### src/rtl/motor_pwm_driver.sv
// H-bridge PWM driver: turns a signed duty command into pwm/dir outputs with
// once-per-period sampling and a dead-time sequence on every direction reversal.
module motor_pwm_driver #(
  parameter int PERIOD   = 2500,
  parameter int DEADTIME = 10
) (
  input  logic        i_clk,
  input  logic        i_reset,
  input  logic        i_enable,
  input  logic [23:0] i_duty,
  input  logic [23:0] i_deadband,
  output logic        o_pwm,
  output logic        o_dir,
  output logic        o_period_start,
  output logic [23:0] o_duty_applied
);

  typedef enum logic [1:0] {RUN, DEAD_PRE, DEAD_POST} state_t;

  localparam logic [23:0] LP_PERIOD = 24'(PERIOD);
  localparam logic [23:0] LP_LAST   = 24'(PERIOD - 1);
  localparam logic [23:0] LP_DEAD1  = 24'(DEADTIME);
  localparam logic [23:0] LP_DEAD2  = 24'(2 * DEADTIME);

  state_t      r_state, w_stateNext;
  logic        r_run;
  logic [23:0] r_cnt, w_cntNext;
  logic [23:0] r_mag, w_magNext;
  logic [23:0] r_dutyApplied, w_dutyAppliedNext;
  logic        r_pwm, w_pwmNext;
  logic        r_dir, w_dirNext;
  logic        r_periodStart;
  logic        w_sample;
  logic [23:0] w_abs, w_clip, w_cmdMag;

  // Commanded magnitude: |duty| with -2^23 saturated, clipped to PERIOD, then deadband/enable.
  always_comb begin
    w_abs = i_duty;
    if (i_duty[23]) begin
      w_abs = (i_duty == 24'h800000) ? 24'h7FFFFF : (~i_duty + 24'd1);
    end
    w_clip   = (w_abs > LP_PERIOD) ? LP_PERIOD : w_abs;
    w_cmdMag = w_clip;
    if (!i_enable || (!i_deadband[23] && (w_clip <= i_deadband))) begin
      w_cmdMag = '0;
    end
  end

  // Values computed here describe the cycle that begins at the next edge, so every output is registered.
  always_comb begin
    w_sample          = r_run && (r_cnt == LP_LAST);
    w_cntNext         = '0;
    w_stateNext       = r_state;
    w_dirNext         = r_dir;
    w_magNext         = r_mag;
    w_dutyAppliedNext = r_dutyApplied;
    if (r_run && (r_cnt != LP_LAST)) begin
      w_cntNext = r_cnt + 24'd1;
    end
    if (w_sample) begin
      w_magNext         = w_cmdMag;
      w_dutyAppliedNext = '0;
      w_stateNext       = RUN;
      if (w_cmdMag != '0) begin
        w_dutyAppliedNext = i_duty[23] ? (~w_cmdMag + 24'd1) : w_cmdMag;
        if (i_duty[23] != r_dir) begin
          if (DEADTIME == 0) begin
            w_dirNext = i_duty[23];
          end else begin
            w_stateNext = DEAD_PRE;
          end
        end
      end
    end else if (!i_enable) begin
      w_magNext   = '0;
      w_stateNext = RUN;
    end else begin
      case (r_state)
        DEAD_PRE: begin
          if (w_cntNext == LP_DEAD1) begin
            w_stateNext = DEAD_POST;
            w_dirNext   = ~r_dir;
          end
        end
        DEAD_POST: begin
          if (w_cntNext == LP_DEAD2) begin
            w_stateNext = RUN;
          end
        end
        default: ;
      endcase
    end
    w_pwmNext = (w_stateNext == RUN) && (w_cntNext < w_magNext);
  end

  always_ff @(posedge i_clk) begin
    if (i_reset) begin
      r_state       <= RUN;
      r_run         <= 1'b0;
      r_cnt         <= '0;
      r_mag         <= '0;
      r_dutyApplied <= '0;
      r_pwm         <= 1'b0;
      r_dir         <= 1'b0;
      r_periodStart <= 1'b0;
    end else begin
      r_state       <= w_stateNext;
      r_run         <= 1'b1;
      r_cnt         <= w_cntNext;
      r_mag         <= w_magNext;
      r_dutyApplied <= w_dutyAppliedNext;
      r_pwm         <= w_pwmNext;
      r_dir         <= w_dirNext;
      r_periodStart <= (w_cntNext == '0);
    end
  end

  assign o_pwm          = r_pwm;
  assign o_dir          = r_dir;
  assign o_period_start = r_periodStart;
  assign o_duty_applied = r_dutyApplied;

endmodule

### config.mk
export PLATFORM = ihp-sg13g2
export DESIGN_NAME = motor_pwm_driver
export DESIGN_NICKNAME = d
export VERILOG_FILES = /design/src/rtl/motor_pwm_driver.sv
export SDC_FILE = /design/constraint.sdc
export NUM_CORES = 1
export LEC_CHECK = 0
export ABC_CLOCK_PERIOD_IN_PS = 3800
export BUFFER_PORTS_ARGS = -buffer_cell sg13g2_buf_2
export CAP_MARGIN = 15
export CORE_MARGIN = 20
export CORE_UTILIZATION = 46
export CTS_CLUSTER_SIZE = 5
export DETAILED_ROUTE_END_ITERATION = 10
export PLACE_DENSITY = 0.63
export SYNTH_ARGS = -nofsm -noshare
export SYNTH_HDL_FRONTEND = slang
export SYNTH_SLANG_ARGS = --single-unit
### constraint.sdc
create_clock -name i_clk -period 3.8 [get_ports i_clk]
set_input_delay 0.19 -clock i_clk [delete_from_list [all_inputs] [get_ports i_clk]]
set_output_delay 0.19 -clock i_clk [all_outputs]
set_load 0.01 [all_outputs]
==> flow_summary.toml, run 1 <==
[status]
status = "finished, violations left"
violations = "fanout limit"

[timing]
tightest_slew_ns = 0.510
slew_headroom_pct = 79.7
final_hold_viol_count = 0
rsz0062_at_grt = "no"
fmax_ghz = 0.304
min_period_ns = 3.29
skew_ns = 0.00559
setup_viol_count_final = 0
fanout_violations = 1
totalNegativeSetupSlack_ns = 0
finalCritPeriodShare_pct = 86.5
drv_slew = 0

[yosys]
avgSynthCellArea_um2 = 12.6
ys_seq_area_share_pct = 30.5
synth_seq_cells = 67
synth_area_leaders = "dfrbpq_1, nor2_1, o21ai_1"
ys_warn_count = 1
yosys.cell_types.count = 35
ys.flop_type = "dfrbpq_1"
syn-cell-area_mm2 = 0.0108
synth.most_common_cell = "nor2_1"
synth_common_cells = "nor2_1, buf_1, dfrbpq_1"
syn_inst = 854
yosysTopAreaCellShare_pct = 30.5
yosysTopAreaCell = "dfrbpq_1"

[route]
vias_per_cell = 6.40
drt_iter0_drc = 507
ant_nets = 0
drc = 0
wl_per_cell_um = 25.3
first_pass_iters = 4
vias = 6300
wirelength_mm = 24.9

[hold_path]
hp-class = "in -> reg"

[flow_run]
maxCapViolCount = 0

[die]
io_pins = 78
rows = 39
die_area_mm2 = 0.0372
initial_core_util_pct = 47.8
die_h_um = 193
die_x_um = 193
tap_cells = 0
core_area_mm2 = 0.0225

[layout]
final_area_mm2 = 0.0123
fin_nets = 1025
syn_to_final_growth_pct = 14.6
drive_above_1_share_pct = 10.5
antennaDiodeCount = 0

[placement]
gp_congestion = 0.529
port_buffers = 77
dp_hpwl_mm = 20.1
placed_cell_area_mm2 = 0.0115

[grt]
grt_pass1_wl_mm = 38.7
grt_overflow = 0
grt_util_all_layers_pct = 8.97
antenna_found_initial = 0
grt_max_degree = 17
grt_pass1_vias = 6030

[worst_setup_path]
r2r_slack_ns = 0.85
end_kind = "flop"
crit_slowest_cell = "a221oi_1"
path_cells = "buf_2 -> nor4_2 -> buf_1 -> and4_1 -> nand4_1 -> a221oi_1 -> nand3_1 -> buf_1 -> mux2_1 -> nand4_1 -> a21oi_1 -> or4_2 -> buf_1 -> a21o_1 -> a221oi_1 -> o21ai_1 -> a221oi_1 -> a21o_1 -> a221oi_1"
required_ns = 3.96
critPathMaxStageDelay_ns = 0.47
crit_path_frequent_cell = "a221oi_1"
start_kind = "primary input"
arrival_ns = 3.45
worstSetupPathType = "in -> reg"
worstPathMaxFanout = 8

[power_and_ir_drop]
ir_drop_mv = 3.28
powerDensity_mw_per_mm2 = 165
p_leak_nw = 690

[clocking]
clock-root-buffer = "buf_8"
cts.sinks = 67
cts_resized = 0
cts_buffers = 17
path_clk_slew_ns = 0.03
worstSkewPairLatency_ns = 0.29
cts_tree = "done"
htree_levels = 4
cts_buffer_depth = 2
cts_setup_buffers = 0
holdBufCountCts = 0
==> cells in the final DEF, fill, tap and decap left out, drive strengths merged, types with 19 or more instances in the layout <==
cell,Yosys,layout
a22oi,27,27
tiehi,1,67
o21ai,66,66
nor4,24,24
a221oi,20,20
inv,35,48
buf,93,145
and2,33,33
nor3,45,45
nor2,102,102
dfrbpq,67,67
a21oi,59,59
nand4,28,28
nand2,66,66
nand3,37,37
xnor2,27,27
nor2b,19,19
==> state kept, by name, summed over array words and instances, names as in the netlist <==
| signal | count |
|---|---|
| o_pwm | 1 |
| o_duty_applied | 13 |
| r_cnt | 24 |
| r_run | 1 |
| r_state | 2 |
| o_period_start | 1 |
| o_dir | 1 |
| r_mag | 24 |
==> final cells by class <==
| class | count | area (µm²) |
|---|---|---|
| flip-flops and latches | 67 | 3280 |
| tie cells | 67 | 486 |
| fillers | 1325 | 10200 |
| repair buffers | 128 | 1070 |
| multi-input cells | 658 | 6490 |
| inverters | 35 | 191 |
| clock inverters | 13 | 70.8 |
| clock buffers | 17 | 749 |
==> per-layer routing <==
metal / vias up / GRT usage [%] / routed length (µm)
Metal1: 3204 / - / -
Metal2: 2863 / 24.8 / 13800
Metal3: 233 / 12.0 / 9630
Metal4: 0 / 0.593 / 1480
Metal5: - / 0 / 0
==> path summary, 6_finish.rpt <==
kind                             startpoint                             end  depth (start not counted)
min reg2reg  o_duty_applied[3]$_SDFFE_PP0P_  o_duty_applied[3]$_SDFFE_PP0P_                          2
max reg2reg             r_cnt[8]$_SDFF_PP0_                o_pwm$_SDFF_PP0_                         14
max                               i_duty[1]                o_pwm$_SDFF_PP0_                         19
min                                 i_reset            r_mag[22]$_SDFF_PP0_                          2
==> metrics by stage <==
step | instances | util (%) | worst slack [ns] | power [W] | hold WS [ns]
detailed placement | 955 | 51.2 | 0.297 | 0.00113 | 0.287
CTS | 985 | 54.8 | 0.588 | 0.00204 | 0.0359
global placement | 955 | 51.2 | 0.428 | 0.00112 | 0.286
global route | 985 | 54.8 | 0.380 | 0.00210 | 0.0279
finish | 985 | 54.8 | 0.512 | 0.00203 | 0.0443
floorplan | 920 | - | 0.993 | 0.00108 | 0.278
==> critical path, delay by kind of cell <==
| kind | cells | cell delay [ns] |
|---|---|---|
| multiplexers | 1 | 0.18 |
| AND/OR/NAND/NOR | 6 | 1.10 |
| AO/OA/AOI/OAI | 8 | 1.32 |
| buffers and inverters | 4 | 0.66 |
==> logic make-up (layout without fill, tap and decap cells) <==
family,after synthesis,after routing,share of synthesized area (%)
compound gates,190,190,18.2
simple gates,419,419,35.2
other cells,1,67,0.0674
xor+xnor,42,42,5.66
flops,67,67,30.5
buf+inv,128,193,9.17
mux,7,7,1.18
==> power breakdown <==
part	switching (W)	internal (W)	total, W
combinational	0.000106	0.0000570	0.000163
clock	0.000271	0.000639	0.000911
sequential	0.00000181	0.000957	0.000958
total	0.000380	0.00165	0.00203
No activity file was read; power rests on OpenSTA's default activity.
==> run 2, diff against run 1 <==
- CORE_UTILIZATION: 46 -> 25
- PLACE_DENSITY: 0.63 -> 0.37
==> flow_summary.toml, run 2 (synthesis results as in run 1) <==
[timing]
fmax_ghz = 0.304
totalNegativeSetupSlack_ns = 0
final_hold_viol_count = 0
hold_ws_ns = 0.0809
slew_headroom_pct = 78.9
tightest_slew_ns = 0.529
timing.final.ws_setup_ns = 0.513
drv_slew = 0
min_period_ns = 3.29
fanout_violations = 1
setup_viol_count_final = 0
finalCritPeriodShare_pct = 86.5
rsz0062_at_grt = "no"
skew_ns = 0.00599

[route]
vias_per_cell = 6.15
vias = 6069
wl_per_cell_um = 28.8
first_pass_iters = 4
wirelength_mm = 28.4
drc = 0
ant_nets = 0
drt_iter0_drc = 326

[grt]
grt_pass1_vias = 6108
grt_pass1_wl_mm = 43.4
grt_overflow = 0
antenna_found_initial = 0
grt_util_all_layers_pct = 6.21
grt_max_degree = 17

[hold_path]
hold_path_depth = 2
min_from = "i_reset"
hp-class = "in -> reg"
hold_end = "r_cnt[2]$_SDFF_PP0_"

[layout]
antennaDiodeCount = 0
fin_nets = 1027
final_common_cell = "nor2_1"
mostFrequentLayoutCells = "nor2_1, buf_2, dfrbpq_1, tiehi"
drive_above_1_share_pct = 10.8
finish.utilization_pct = 29.3
syn_to_final_growth_pct = 14.8
fin_cells = 987

[die]
io_pins = 78
die_x_um = 248
rows = 54
die_area_mm2 = 0.0613
die_h_um = 248
tap_cells = 0
core_area_mm2 = 0.0422
initial_core_util_pct = 25.5

[clocking]
cts_buffers = 17
cts_setup_buffers = 0
holdBufCountCts = 0
clock-root-buffer = "buf_8"
path_clk_slew_ns = 0.03
cts.sinks = 67
cts_buffer_depth = 2
worstSkewPairLatency_ns = 0.30
cts_resized = 0
cts_tree = "done"
htree_levels = 4

[worst_setup_path]
critPathMaxStageDelay_ns = 0.44
worstPathMaxFanout = 7
crit_path_frequent_cell = "and4_1"
r2r_slack_ns = 0.76
required_ns = 3.97
crit_slowest_cell = "a221oi_1"
reg2reg_to = "o_pwm$_SDFF_PP0_"
ff2ff_path_depth = 14
worstSetupPathType = "in -> reg"
rr_startpoint = "r_cnt[8]$_SDFF_PP0_"
start_kind = "primary input"
path_cells = "buf_2 -> nor4_2 -> buf_1 -> and4_1 -> o21ai_1 -> a221oi_1 -> nand4_1 -> xnor2_1 -> and4_1 -> a21o_1 -> buf_1 -> a21oi_2 -> and4_1 -> a22oi_1 -> xnor2_1 -> nand3_1 -> nor4_1 -> a221oi_1"
end_kind = "flop"
arrival_ns = 3.45

[power_and_ir_drop]
powerDensity_mw_per_mm2 = 166
p_leak_nw = 1900
ir_drop_mv = 2.96

[placement]
port_buffers = 77
gp_congestion = 0.480
pre_cts_ws_ns = 0.269
place_inst = 957
dp_hpwl_mm = 23.3

[status]
violations = "fanout limit"
status = "finished, violations left"

[flow_run]
maxCapViolCount = 0
-- run 2: stage by stage --
step | area, µm² | power (W)
2_1_floorplan | 11200 | 0.00108
6_report | 12400 | 0.00205
4_1_cts | 12400 | 0.00208
3_3_place_gp | 11500 | 0.00114
3_5_place_dp | 11500 | 0.00113
5_1_grt | 12400 | 0.00212
-- run 2: report_power, final --
part           internal (W)  switching (W)  total, W
logic             0.0000578       0.000108  0.000166
clock network      0.000640       0.000284  0.000926
registers          0.000956     0.00000167  0.000958
-- run 2: per-layer routing --
metal | global-route usage (%) | wire length (µm)
Metal5 | 0 | 0
Metal2 | 16.6 | 16200
Metal4 | 0.114 | 788
Metal3 | 8.95 | 11400
-- run 2: worst max-delay path by stage --
stage	from	endpoint	slack [ns]	depth (start not counted)
6_report	i_duty[1]	o_pwm$_SDFF_PP0_	0.51	18
5_1_grt	i_duty[1]	o_pwm$_SDFF_PP0_	0.20	18
4_1_cts	i_duty[1]	o_pwm$_SDFF_PP0_	0.57	18
3_5_place_dp	i_duty[1]	o_pwm$_SDFF_PP0_	0.27	18
3_3_place_gp	i_duty[1]	o_pwm$_SDFF_PP0_	0.33	18
2_1_floorplan	i_duty[3]	o_pwm$_SDFF_PP0_	0.99	21
-- run 2: area by class of cell --
type / count / area, µm²
fillers: 2964 / 29900
multi-input cells: 658 / 6490
flip-flops and latches: 67 / 3280
repair buffers: 130 / 1090
clock buffers: 17 / 749
tie cells: 67 / 486
inverters: 35 / 191
clock inverters: 13 / 70.8
-- run 2: critical path, delay by kind of cell --
| kind | cells | cell delay (ns) |
|---|---|---|
| buf+inv | 3 | 0.46 |
| simple gates | 7 | 1.41 |
| compound gates | 6 | 1.02 |
| xor+xnor | 2 | 0.37 |
==> run 3, diff against run 2 <==
- ABC_CLOCK_PERIOD_IN_PS: 3800 -> 3550
- clock period: 3.8 -> 3.55 ns (I/O delays scaled with it)
==> flow_summary.toml, run 3 (synthesis results as in run 1) <==
[status]
status = "finished, violations left"
violations = "fanout limit"

[route]
vias_per_cell = 6.08
ant_nets = 0
drc = 0
vias = 6070
wirelength_mm = 28.7
drt_iter0_drc = 255
first_pass_iters = 4
wl_per_cell_um = 28.7

[die]
die_h_um = 248
rows = 54
die_x_um = 248
initial_core_util_pct = 25.5
core_area_mm2 = 0.0422
die_area_mm2 = 0.0613
io_pins = 78
tap_cells = 0

[clocking]
cts_resized = 0
cts.sinks = 67
cts_buffers = 17
path_clk_slew_ns = 0.03
clock-root-buffer = "buf_8"
cts_buffer_depth = 2
holdBufCountCts = 0
worstSkewPairLatency_ns = 0.30
cts_setup_buffers = 0
cts_tree = "done"
htree_levels = 4

[layout]
regArea_mm2 = 0.00328
num-fill-cells = 3015
antennaDiodeCount = 0
drive_above_1_share_pct = 10.5
fin_nets = 1039
final_common_cell = "nor2_1"
multi_input_area_mm2 = 0.00649
syn_to_final_growth_pct = 15.6
fin_cells = 999
mostFrequentLayoutCells = "nor2_1, buf_2, dfrbpq_1, tiehi"
finish.utilization_pct = 29.5

[timing]
setup_viol_count_final = 0
tightest_slew_ns = 0.455
skew_ns = 0.00571
finalCritPeriodShare_pct = 87.9
min_period_ns = 3.12
final_hold_viol_count = 0
fanout_violations = 1
totalNegativeSetupSlack_ns = 0
fmax_ghz = 0.320
rsz0062_at_grt = "no"
slew_headroom_pct = 81.9
drv_slew = 0

[hold_path]
hold_path_depth = 2
hp-class = "in -> reg"
hold_end = "r_state[1]$_SDFF_PP0_"
min_from = "i_reset"

[worst_setup_path]
critPathMaxStageDelay_ns = 0.43
worstPathMaxFanout = 8
path_cells = "buf_2 -> nor4_1 -> and4_1 -> nand4_1 -> a221oi_1 -> nand4_1 -> buf_1 -> nor2b_1 -> a22oi_1 -> a21oi_1 -> or4_2 -> and4_1 -> a22oi_1 -> xnor2_1 -> nand3_1 -> nor4_1 -> a221oi_1"
rr_startpoint = "r_cnt[8]$_SDFF_PP0_"
r2r_slack_ns = 0.57
crit_slowest_cell = "a221oi_1"
start_kind = "primary input"
reg2reg_to = "o_pwm$_SDFF_PP0_"
arrival_ns = 3.28
end_kind = "flop"
required_ns = 3.71
ff2ff_path_depth = 14
worstSetupPathType = "in -> reg"

[grt]
grt_max_degree = 17
grt_overflow = 0
grt_pass1_wl_mm = 43.9
grt_pass1_vias = 6320
grt_util_all_layers_pct = 6.26
antenna_found_initial = 0

[placement]
dp_hpwl_mm = 23.6
port_buffers = 77
gp_congestion = 0.480
place_inst = 969

[power_and_ir_drop]
p_leak_nw = 1880
ir_drop_mv = 2.11
powerDensity_mw_per_mm2 = 176

[flow_run]
maxCapViolCount = 0
## run 3: cell type report
type,instances,share of cell area [%]
tie cells,67,3.91
multi-input cells,658,52.1
clock buffers,17,6.02
flip-flops and latches,67,26.4
inverters,35,1.53
repair buffers,142,9.48
clock inverters,13,0.569
## run 3: critical path: cells and delay by family
kind	cells	cell delay, ns
XOR/XNOR	1	0.14
AND/OR/NAND/NOR	9	1.83
AO/OA/AOI/OAI	5	0.90
buffers and inverters	2	0.25
## run 3: per-stage QoR
| step | worst slack (ns) | hold WS, ns | area, µm² | power [W] |
|---|---|---|---|---|
| floorplan | 0.756 | 0.278 | 11200 | 0.00115 |
| global placement | 0.131 | 0.289 | 11600 | 0.00122 |
| detailed placement | 0.140 | 0.288 | 11600 | 0.00122 |
| CTS | 0.456 | 0.0429 | 12400 | 0.00222 |
| global route | 0.0420 | 0.0401 | 12400 | 0.00227 |
| finish | 0.429 | 0.0504 | 12400 | 0.00219 |
## run 3: report_power, final
part	internal (W)	total [W]	switching [W]
sequential	0.00102	0.00103	0.00000161
combinational	0.0000636	0.000182	0.000118
clock	0.000685	0.000982	0.000295
total	0.00177	0.00219	0.000415
## run 3: worst max path at each step
stage               slack, ns  startpoint                to
global route             0.04   i_duty[8]  o_pwm$_SDFF_PP0_
finish                   0.43   i_duty[8]  o_pwm$_SDFF_PP0_
floorplan                0.76   i_duty[3]  o_pwm$_SDFF_PP0_
CTS                      0.46   i_duty[8]  o_pwm$_SDFF_PP0_
detailed placement       0.14   i_duty[8]  o_pwm$_SDFF_PP0_
global placement         0.13   i_duty[8]  o_pwm$_SDFF_PP0_
## run 3: layer usage
metal	global-route usage, %	vias up	wire (µm)
Metal1	-	3234	-
Metal2	16.4	2778	16400
Metal3	9.26	58	11900
Metal4	0.178	0	411
Metal5	0	-	0
